<file path="config.mk">
export PLATFORM = ihp-sg13g2
export DESIGN_NAME = red_reduction_unit
export DESIGN_NICKNAME = d
export VERILOG_FILES = /design/src/rtl/red_reduction_unit.sv
export SDC_FILE = /design/constraint.sdc
export NUM_CORES = 1
export LEC_CHECK = 0
export BUFFER_PORTS_ARGS = -buffer_cell sg13g2_buf_2
export CORE_UTILIZATION = 48
export CTS_CLUSTER_DIAMETER = 120
export DETAILED_ROUTE_END_ITERATION = 10
export GPL_TIMING_DRIVEN = 0
export HOLD_SLACK_MARGIN = 0.02
export PLACE_DENSITY_LB_ADDON = 0.12
export SLEW_MARGIN = 30
export SYNTH_ARGS = -nofsm -noshare
export SYNTH_HDL_FRONTEND = slang
export SYNTH_SLANG_ARGS = --single-unit
</file>
<file path="constraint.sdc">
create_clock -name clk -period 3.9 [get_ports clk]
set_input_delay 0.78 -clock clk [delete_from_list [all_inputs] [get_ports clk]]
set_output_delay 0.78 -clock clk [all_outputs]
set_load 0.03 [all_outputs]
</file>
<file path="src/rtl/red_reduction_unit.sv">
// Registered byte-reduction adder for the RED instruction: adds the four signed bytes of A and B.
// Optional macro RED_PARTIAL_OUT_EN exports the registered 9-bit hi/lo byte-pair sums.

// 4-bit carry-lookahead block with flattened carry equations
module red_cla4 (
   input  logic [3:0] a,
   input  logic [3:0] b,
   input  logic       cin,
   output logic [3:0] sum,
   output logic       cout
);
   logic [3:0] g;
   logic [3:0] p;
   logic [3:0] c;

   always_comb begin
      g    = a & b;
      p    = a ^ b;
      c[0] = cin;
      c[1] = g[0] | (p[0] & cin);
      c[2] = g[1] | (p[1] & g[0]) | (p[1] & p[0] & cin);
      c[3] = g[2] | (p[2] & g[1]) | (p[2] & p[1] & g[0]) | (p[2] & p[1] & p[0] & cin);
      cout = g[3] | (p[3] & g[2]) | (p[3] & p[2] & g[1]) | (p[3] & p[2] & p[1] & g[0])
           | (p[3] & p[2] & p[1] & p[0] & cin);
      sum  = p ^ c;
   end
endmodule

// Signed byte + signed byte -> 9-bit signed; two CLA blocks plus a sign-bit stage
module red_byte_add (
   input  logic [7:0] a,
   input  logic [7:0] b,
   output logic [8:0] s
);
   logic c4;
   logic c8;
   logic [3:0] s_lo;
   logic [3:0] s_hi;

   red_cla4 u_cla_lo (
      .a    (a[3:0]),
      .b    (b[3:0]),
      .cin  (1'b0),
      .sum  (s_lo),
      .cout (c4)
   );

   red_cla4 u_cla_hi (
      .a    (a[7:4]),
      .b    (b[7:4]),
      .cin  (c4),
      .sum  (s_hi),
      .cout (c8)
   );

   // Bit 8 adds the replicated sign bits, so it never overflows
   always_comb begin
      s = {a[7] ^ b[7] ^ c8, s_hi, s_lo};
   end
endmodule

// 9-bit signed + 9-bit signed -> 10-bit signed; two CLA blocks plus a 2-bit lookahead tail
module red_tot_add (
   input  logic [8:0] hi,
   input  logic [8:0] lo,
   output logic [9:0] tot
);
   logic       c4;
   logic       c8;
   logic [3:0] s_lo;
   logic [3:0] s_mid;
   logic       g8;
   logic       p8;
   logic       c9;

   red_cla4 u_cla_lo (
      .a    (hi[3:0]),
      .b    (lo[3:0]),
      .cin  (1'b0),
      .sum  (s_lo),
      .cout (c4)
   );

   red_cla4 u_cla_mid (
      .a    (hi[7:4]),
      .b    (lo[7:4]),
      .cin  (c4),
      .sum  (s_mid),
      .cout (c8)
   );

   // Bits 8 and 9 share operands (sign extension), hence one g/p pair
   always_comb begin
      g8  = hi[8] & lo[8];
      p8  = hi[8] ^ lo[8];
      c9  = g8 | (p8 & c8);
      tot = {p8 ^ c9, p8 ^ c8, s_mid, s_lo};
   end
endmodule

module red_reduction_unit #(
   parameter int unsigned WIDTH = 16
) (
   input  logic             clk,
   input  logic             rst_n,
   input  logic             in_valid,
   input  logic [WIDTH-1:0] A,
   input  logic [WIDTH-1:0] B,
   output logic [WIDTH-1:0] Sum,
`ifdef RED_PARTIAL_OUT_EN
   output logic [8:0]       hi_sum,
   output logic [8:0]       lo_sum,
`endif
   output logic             out_valid
);
   localparam int unsigned BYTE_W = 8;
   localparam int unsigned PART_W = BYTE_W + 1;
   localparam int unsigned TOT_W  = BYTE_W + 2;

   logic [WIDTH-1:0]  op_a;
   logic [WIDTH-1:0]  op_b;
   logic [PART_W-1:0] hi;
   logic [PART_W-1:0] lo;
   logic [TOT_W-1:0]  tot;

   logic [WIDTH-1:0]  sum_d;
   logic [WIDTH-1:0]  sum_q;
   logic              out_valid_d;
   logic              out_valid_q;

   // Zero operands when not qualified so unknown inputs cannot reach the datapath
   always_comb begin
      op_a = in_valid ? A : '0;
      op_b = in_valid ? B : '0;
   end

   red_byte_add u_hi_add (
      .a (op_a[15:8]),
      .b (op_b[15:8]),
      .s (hi)
   );

   red_byte_add u_lo_add (
      .a (op_a[7:0]),
      .b (op_b[7:0]),
      .s (lo)
   );

   red_tot_add u_tot_add (
      .hi  (hi),
      .lo  (lo),
      .tot (tot)
   );

   always_comb begin
      sum_d       = sum_q;
      out_valid_d = in_valid;
      if (in_valid) begin
         sum_d = {{(WIDTH-TOT_W){tot[TOT_W-1]}}, tot};
      end
   end

   always_ff @(posedge clk or negedge rst_n) begin
      if (!rst_n) begin
         sum_q       <= '0;
         out_valid_q <= 1'b0;
      end else begin
         sum_q       <= sum_d;
         out_valid_q <= out_valid_d;
      end
   end

   assign Sum       = sum_q;
   assign out_valid = out_valid_q;

`ifdef RED_PARTIAL_OUT_EN
   logic [PART_W-1:0] hi_sum_d;
   logic [PART_W-1:0] hi_sum_q;
   logic [PART_W-1:0] lo_sum_d;
   logic [PART_W-1:0] lo_sum_q;

   always_comb begin
      hi_sum_d = hi_sum_q;
      lo_sum_d = lo_sum_q;
      if (in_valid) begin
         hi_sum_d = hi;
         lo_sum_d = lo;
      end
   end

   always_ff @(posedge clk or negedge rst_n) begin
      if (!rst_n) begin
         hi_sum_q <= '0;
         lo_sum_q <= '0;
      end else begin
         hi_sum_q <= hi_sum_d;
         lo_sum_q <= lo_sum_d;
      end
   end

   assign hi_sum = hi_sum_q;
   assign lo_sum = lo_sum_q;
`else
   // Partial sums stay internal in this build
`endif
endmodule

</file>
==> flow_summary.json, run 1 <==
{
  "start_util": 0.5014,
  "setup_slack_ns": 1.154,
  "fp-row-count": 19,
  "fin_util": 0.6032,
  "cp-end-kind": "flip-flop",
  "cts.htree.levels": 1,
  "place_congestion": 0.5374,
  "r2r_start": "Sum[5]",
  "path_common_cell": "a221oi_1",
  "die_y_um": 109.5,
  "fin_hold_ws_ns": 0.2984,
  "grt_start_max_net_pins": 9,
  "rsz0062_at_grt": "false",
  "netlist_area_mm2": 0.002662,
  "wl_per_cell_um": 18.66,
  "critical_path.max_stage_delay_ns": 0.30,
  "synthFlopType": "dfrbpq_1",
  "synth_top_area_share": 0.2025,
  "crit_chain": "buf_2, nand3_1, a221oi_1, o21ai_1, o21ai_1, xnor2_1, a221oi_1, a21o_1, or4_1, a221oi_1, nand4_1",
  "hold_end": "Sum[0]",
  "critical_path.max_fanout": 5,
  "path_clk_slew_ns": 0.04,
  "crit_slowest_cell": "a221oi_1",
  "cp.arrival_ns": 2.78,
  "cts_resized": 0,
  "reg2reg_to": "Sum[5]",
  "max-slew-margin-rel": 0.8779,
  "ys_types": 28,
  "synth_area_per_cell_um2": 12.27,
  "crit_type": "primary input to flip-flop",
  "power_frac_seq": 0.402,
  "grt_pass1_vias": 1634,
  "mostFrequentLayoutCell": "buf_2",
  "drv_fanout": 0,
  "worst_pin_slew_ns": 0.3061,
  "dp_hpwl_um": 4466,
  "port_buffers": 51,
  "vias": 1555,
  "n_tap_cell": 0,
  "cts_sinks": 11,
  "dp_slack_ns": 1.010,
  "cap_viol_max_count": 0,
  "yosys.area.top_type": "dfrbpq_1",
  "antenna_found_initial": 0,
  "r2r_setup_slack_ns": 3.38,
  "antenna_cells": 0,
  "clock_skew_ns": 0,
  "grt-ovfl-total": 0,
  "cts_made_buffers": 3,
  "grt_pass1_wl_um": 8676,
  "layout_common_cells": "buf_2 (52), xnor2_1 (26), nor2_1 (25)",
  "syn_inst": 217,
  "drtAntennaViolNets": 0,
  "drive_gt1_frac": 0.2029,
  "clkPwrFrac": 0.094,
  "finalCritPeriodShare": 0.7040,
  "ys_warn_count": 1,
  "dieArea_mm2": 0.01198,
  "critPathTopFamily": "compound AO/OA/AOI/OAI gates",
  "power_density_mw_per_mm2": 164.6,
  "tns_ns": 0,
  "fin_crit_ns": 2.746,
  "drcViolationCount": 0,
  "cts_tree": "done",
  "hold_viol_final": 0,
  "critPathLaunchType": "primary input",
  "ir_drop_mv": 1.034,
  "setup_viol": 0,
  "synth-seq-area-share": 0.2025,
  "grt.total_usage": 0.05991,
  "cts_buffer_depth": 2,
  "io_pins": 52,
  "routed_wl_um": 5150,
  "yosys-top-cells-area": "dfrbpq_1 (20%), xnor2_1 (14%), a21oi_1 (7.2%), nor2_1 (6.8%), o21ai_1 (5.5%)",
  "dieWidth_um": 109.5,
  "swShare": 0.3513,
  "rr_worst_depth": 3,
  "routed_via_density": 5.634,
  "p_int_mw": 0.3418,
  "path_buf_inv": 1,
  "cts_hold_buf": 0,
  "clk_latency_ns": 0.16,
  "ctsRootBufferMaster": "buf_4",
  "syn_nets": 252,
  "drt-initial-drc-count": 59,
  "crit_required_ns": 3.93,
  "hold_depth": 2,
  "ys_seq_elements": 11,
  "final_max_slew_viol_count": 0,
  "drt_first_pass_iters": 4,
  "postCtsSetupBuffers": 0,
  "fmax_ghz": 0.3642,
  "combPwrFrac": 0.503,
  "holdCritStartpoint": "Sum[0]",
  "status": "complete, no violations",
  "nNetsFinal": 312,
  "area_delta_synth_final_pct": 20.31,
  "min_path_type": "flip-flop to flip-flop",
  "p_leak_nw": 144.8,
  "switchingPower_mw": 0.1852,
  "coreArea_mm2": 0.005309
}
## stage by stage
stage	total power, mW	std cells	area (um^2)
2_1_floorplan	0.3971	217	2662
3_3_place_gp	0.4771	268	3124
3_5_place_dp	0.4810	272	3153
4_1_cts	0.5320	276	3202
5_1_grt	0.5627	276	3202
6_report	0.5271	276	3202
## per-layer routing
metal | global-route usage | wire length [um] | up-vias
Metal2 | 0.1392 | 2668 | 665
Metal5 | 0 | 0 | -
Metal3 | 0.1046 | 2465 | 6
Metal1 | - | - | 884
Metal4 | 0 | 17 | 0
## state kept, by name (all words and copies together), names as in the netlist
register   count
out_valid      1
Sum           10
## worst min-delay path: cells and delay by family, from the launching register on
family          cells  cell delay, ns
compound gates      1            0.03
simple gates        1            0.06
flops               1            0.18
## final cells by class
class / instances / area (um^2)
Timing Repair Buffer: 55 / 491.7
Multi-Input combinational cell: 189 / 2010
Clock buffer: 3 / 43.55
Fill cell: 319 / 2107
Buffer: 10 / 74.39
Clock inverter: 1 / 5.443
Inverter: 7 / 38.10
Sequential cell: 11 / 538.9
## worst max path at each step
stage	start	to	slack, ns	cells after the start
CTS	B[0]	Sum[8]	1.14	11
finish	B[0]	Sum[8]	1.15	11
global route	A[0]	Sum[8]	0.91	11
floorplan	B[0]	Sum[8]	1.45	10
global placement	B[0]	Sum[8]	1.06	11
detailed placement	B[0]	Sum[8]	1.01	11
## kinds of logic (layout without fill, tap and decap cells)
| family | count (synthesis) | after routing | synth area share |
|---|---|---|---|
| simple gates | 92 | 92 | 0.3006 |
| xor+xnor | 35 | 35 | 0.1909 |
| compound gates | 55 | 55 | 0.2154 |
| flops | 11 | 11 | 0.2025 |
| mux | 7 | 7 | 0.04840 |
| buf+inv | 17 | 76 | 0.04226 |
## power by group through the flow
stage               Combinational [mW]  Sequential (mW)  Clock (mW)
floorplan                        0.150            0.247           0
finish                           0.265            0.212      0.0497
detailed placement               0.267            0.214           0
global placement                 0.263            0.214           0
CTS                              0.268            0.213      0.0508
global route                     0.294            0.215      0.0536
## synth_stat cells (all sizes together) (8+ instances only)
| library cell | instances |
|---|---|
| xor2 | 9 |
| or2 | 9 |
| nand2 | 15 |
| o21ai | 16 |
| dfrbpq | 11 |
| nand3 | 9 |
| nor2 | 25 |
| buf | 10 |
| and2 | 9 |
| a21oi | 21 |
| xnor2 | 26 |
| a221oi | 8 |
No activity file was read; power rests on OpenSTA's default activity.
==> run 2, diff against run 1 <==
==> constraint.sdc (replaced) <==
create_clock -name clk -period 2.7 [get_ports clk]
set_input_delay 0.54 -clock clk [delete_from_list [all_inputs] [get_ports clk]]
set_output_delay 0.54 -clock clk [all_outputs]
set_load 0.03 [all_outputs]
==> flow_summary.json, run 2 (same netlist as run 1, synthesis figures left out) <==
{
  "status": "complete, no violations",
  "fmax_ghz": 0.4230,
  "cts_made_buffers": 3,
  "grt_start_max_net_pins": 9,
  "fin_crit_ns": 2.364,
  "start_util": 0.5014,
  "r2r_setup_slack_ns": 2.18,
  "path_buf_inv": 1,
  "ir_drop_mv": 1.493,
  "startpoint": "B[0]",
  "critical_path.max_stage_delay_ns": 0.27,
  "cp.arrival_ns": 2.39,
  "dieArea_mm2": 0.01198,
  "drcViolationCount": 0,
  "layout_common_cells": "buf_2 (52), xnor2_1 (26), nor2_1 (25)",
  "min_path_type": "flip-flop to flip-flop",
  "mostFrequentLayoutCell": "buf_2",
  "cts_buffer_depth": 2,
  "coreArea_mm2": 0.005309,
  "drive_gt1_frac": 0.2022,
  "port_buffers": 51,
  "grt-ovfl-total": 0,
  "finalCritPeriodShare": 0.8756,
  "critPathLaunchType": "primary input",
  "largest_reg_flops": 10,
  "crit_required_ns": 2.73,
  "wl_per_cell_um": 18.65,
  "cts_tree": "done",
  "grt_pass1_wl_um": 8676,
  "clock_skew_ns": 0,
  "dp_hpwl_um": 4466,
  "p_leak_nw": 144.1,
  "antenna_cells": 0,
  "tns_ns": 0,
  "worst_pin_slew_ns": 0.2632,
  "path_common_cell": "a221oi_1",
  "vias": 1564,
  "critical_path.max_fanout": 5,
  "holdCritStartpoint": "Sum[0]",
  "grt_pass1_vias": 1634,
  "routed_via_density": 5.646,
  "cts_hold_buf": 0,
  "nNetsFinal": 313,
  "crit_type": "primary input to flip-flop",
  "crit_slowest_cell": "o21ai_1",
  "critPathTopFamily": "compound AO/OA/AOI/OAI gates",
  "crit_chain": "buf_2, nand3_1, a221oi_1, o21ai_1, o21ai_1, xnor2_1, a221oi_1, a21o_1, or4_1, a221oi_1, nand4_1",
  "cap_viol_max_count": 0,
  "antenna_found_initial": 0,
  "rsz0062_at_grt": "false",
  "io_pins": 52,
  "cp-end-kind": "flip-flop",
  "postCtsSetupBuffers": 0,
  "fp-row-count": 19,
  "die_y_um": 109.5,
  "drt_first_pass_iters": 4,
  "drt-initial-drc-count": 73,
  "final_max_slew_viol_count": 0,
  "grt.total_usage": 0.05991,
  "drtAntennaViolNets": 0,
  "n_tap_cell": 0,
  "area_delta_synth_final_pct": 20.59,
  "cts.htree.levels": 1,
  "dieWidth_um": 109.5,
  "setup_viol": 0,
  "drv_fanout": 0,
  "place_congestion": 0.5374,
  "cts_resized": 0,
  "ctsRootBufferMaster": "buf_4",
  "r2r_start": "Sum[5]",
  "path_clk_slew_ns": 0.04,
  "cts_sinks": 11,
  "routed_wl_um": 5166,
  "clk_latency_ns": 0.16,
  "power_density_mw_per_mm2": 237.4,
  "max-slew-margin-rel": 0.8950,
  "fin_util": 0.6046,
  "hold_viol_final": 0
}
-- run 2: path summary, 6_finish.rpt --
check | end | depth (start not counted)
min | Sum[0] | 2
max reg2reg | Sum[5] | 3
min reg2reg | Sum[0] | 2
max in group asynchronous | Sum[5] | 2
max | Sum[8] | 11
min in group asynchronous | Sum[7] | 1
-- run 2: tightest hold or removal path, stage by stage, from the launching register on --
cell and delay [ns]:
dfrbpq_1 0.18, nor2_1 0.06, a21oi_1 0.03
-- run 2: routing by layer --
metal / vias to the layer above / wire (um) / track usage
Metal5: - / 0 / 0
Metal4: 0 / 17 / 0
Metal3: 6 / 2474 / 0.1046
Metal2: 672 / 2675 / 0.1392
Metal1: 886 / - / -
-- run 2: final cells by class --
class                   count  area, um^2
clock buffers               3       43.55
multi-input cells         189        2010
plain buffers              10       74.39
fillers                   320        2099
inverters                   7       38.10
clock inverters             1       5.443
repair buffers             56       499.0
flip-flops and latches     11       538.9
-- run 2: per-stage QoR --
| step | instance area [um^2] | setup WS [ns] | hold WS (ns) | total power [mW] | std cells |
|---|---|---|---|---|---|
| final | 3210 | 0.3360 | 0.2984 | 0.7619 | 277 |
| after global routing | 3210 | 0.1172 | 0.3123 | 0.8135 | 277 |
| after CTS | 3202 | 0.1829 | 0.3009 | 0.7684 | 276 |
| after detailed placement | 3153 | 0.04968 | 0.2868 | 0.6947 | 272 |
| after global placement | 3124 | 0.1027 | 0.2853 | 0.6891 | 268 |
| after floorplan | 2662 | 0.4930 | 0.3619 | 0.5736 | 217 |
-- run 2: power by group --
group | internal (mW) | switching [mW]
logic | 0.164 | 0.219
clock network | 0.0418 | 0.0298
registers | 0.288 | 0.0184
==> run 3, diff against run 2 <==
--- a/config.mk
+++ b/config.mk
@@ -6,10 +6,9 @@
 export NUM_CORES = 1
 export LEC_CHECK = 0
 export BUFFER_PORTS_ARGS = -buffer_cell sg13g2_buf_2
-export CORE_UTILIZATION = 48
+export CORE_UTILIZATION = 54
 export CTS_CLUSTER_DIAMETER = 120
 export DETAILED_ROUTE_END_ITERATION = 10
-export GPL_TIMING_DRIVEN = 0
 export HOLD_SLACK_MARGIN = 0.02
 export PLACE_DENSITY_LB_ADDON = 0.12
 export SLEW_MARGIN = 30
==> flow_summary.json, run 3 (same netlist as run 1, synthesis figures left out) <==
{
  "status": "complete, no violations",
  "largest_reg_flops": 10,
  "ctsRootBufferMaster": "buf_4",
  "critical_path.max_stage_delay_ns": 0.29,
  "drt_first_pass_iters": 4,
  "fin_util": 0.6636,
  "hold_end": "Sum[7]",
  "use_metal4": 0,
  "drt-initial-drc-count": 53,
  "crit_slowest_cell": "a221oi_1",
  "grt_pass1_vias": 1587,
  "fin_hold_ws_ns": 0.2973,
  "cts_sinks": 11,
  "crit_type": "primary input to flip-flop",
  "power_density_mw_per_mm2": 238.8,
  "drcViolationCount": 0,
  "critical_path.max_fanout": 4,
  "dieArea_mm2": 0.01107,
  "antenna_cells": 0,
  "critPathLaunchType": "primary input",
  "vias": 1529,
  "drtAntennaViolNets": 0,
  "worst_pin_slew_ns": 0.2916,
  "wl_per_cell_um": 18.37,
  "postCtsSetupBuffers": 0,
  "hold_viol_final": 0,
  "metal3_usage": 0.1081,
  "layout_common_cells": "buf_2 (51), xnor2_1 (26), nor2_1 (25)",
  "hold_depth": 2,
  "nNetsFinal": 304,
  "routed_via_density": 5.705,
  "top_usage_layer": "Metal2",
  "drive_gt1_frac": 0.2052,
  "rr_worst_depth": 3,
  "fmax_ghz": 0.4419,
  "setup_viol": 0,
  "use_metal2": 0.1546,
  "cp-end-kind": "flip-flop",
  "cts_resized": 0,
  "area_delta_synth_final_pct": 18.06,
  "crit_chain": "buf_2, nand3_1, a221oi_1, o21ai_1, a21oi_1, or3_1, a21o_1, a221oi_1, or4_1, a221oi_1, nand4_1",
  "grt_start_max_net_pins": 9,
  "fp-row-count": 18,
  "io_pins": 52,
  "grt.total_usage": 0.06428,
  "cts_tree": "done",
  "reg2reg_to": "Sum[5]",
  "p_leak_nw": 114.9,
  "r2r_setup_slack_ns": 2.19,
  "place_congestion": 0.5270,
  "multi_input_area_mm2": 0.002010,
  "grt_pass1_wl_um": 8416,
  "tns_ns": 0,
  "clk_latency_ns": 0.16,
  "cap_viol_max_count": 0,
  "path_clk_slew_ns": 0.04,
  "ir_drop_mv": 1.125,
  "fin_crit_ns": 2.263,
  "rsz0062_at_grt": "false",
  "max-slew-margin-rel": 0.8837,
  "start_util": 0.5621,
  "cts_made_buffers": 3,
  "path_buf_inv": 1,
  "mostFrequentLayoutCell": "buf_2",
  "cts_buffer_depth": 2,
  "die_y_um": 105.2,
  "finalCritPeriodShare": 0.8381,
  "path_common_cell": "a221oi_1",
  "antenna_found_initial": 0,
  "final_max_slew_viol_count": 0,
  "n_tap_cell": 0,
  "clock_skew_ns": 0,
  "coreArea_mm2": 0.004736,
  "dp_hpwl_um": 4305,
  "routed_wl_um": 4922,
  "grt-ovfl-total": 0,
  "r2r_start": "Sum[5]",
  "crit_required_ns": 2.74,
  "dieWidth_um": 105.2,
  "cts.htree.levels": 1,
  "holdCritStartpoint": "Sum[7]",
  "nFillCells": 258,
  "port_buffers": 51,
  "critPathTopFamily": "compound AO/OA/AOI/OAI gates",
  "dp_cells": 264,
  "drv_fanout": 0,
  "cts_hold_buf": 0,
  "seq_area_um2": 538.9,
  "min_path_type": "flip-flop to flip-flop",
  "cp.arrival_ns": 2.30,
  "post_layout_nonfiller_instances": 268
}
==> run 3: power by group <==
part           total (mW)  internal [mW]  switching, mW
Clock              0.0727         0.0418         0.0308
Combinational       0.372          0.156          0.216
Sequential          0.306          0.288         0.0184
==> run 3: cell type report <==
class                   count  area share
multi-input cells         189      0.6397
flip-flops and latches     11      0.1715
repair buffers             57      0.1611
clock buffers               3     0.01386
inverters                   7     0.01212
clock inverters             1    0.001732
==> run 3: metal layers <==
metal | vias to the layer above | wire, um
Metal4 | 0 | 18
Metal1 | 868 | -
Metal5 | - | 0
Metal3 | 6 | 2401
Metal2 | 655 | 2501
==> run 3: worst max-delay path by stage <==
stage | start | end | depth (start not counted)
after global routing | B[0] | Sum[8] | 11
final | B[0] | Sum[8] | 11
after global placement | B[0] | Sum[8] | 11
after CTS | B[0] | Sum[8] | 11
after floorplan | B[0] | Sum[8] | 10
after detailed placement | B[0] | Sum[8] | 11
==> run 3: through the flow <==
| step | cell area [um^2] | total power [mW] | setup WS (ns) |
|---|---|---|---|
| after floorplan | 2662 | 0.5736 | 0.4930 |
| after global placement | 3094 | 0.6786 | 0.3577 |
| after detailed placement | 3094 | 0.6840 | 0.2764 |
| after CTS | 3143 | 0.7572 | 0.4463 |
| after global routing | 3143 | 0.8056 | 0.2285 |
| final | 3143 | 0.7505 | 0.4371 |
==> run 3: tightest hold or removal path: stages (launching register included) <==
cell and delay, ns:
dfrbpq_1 0.18, nor2_1 0.05, a21oi_1 0.03
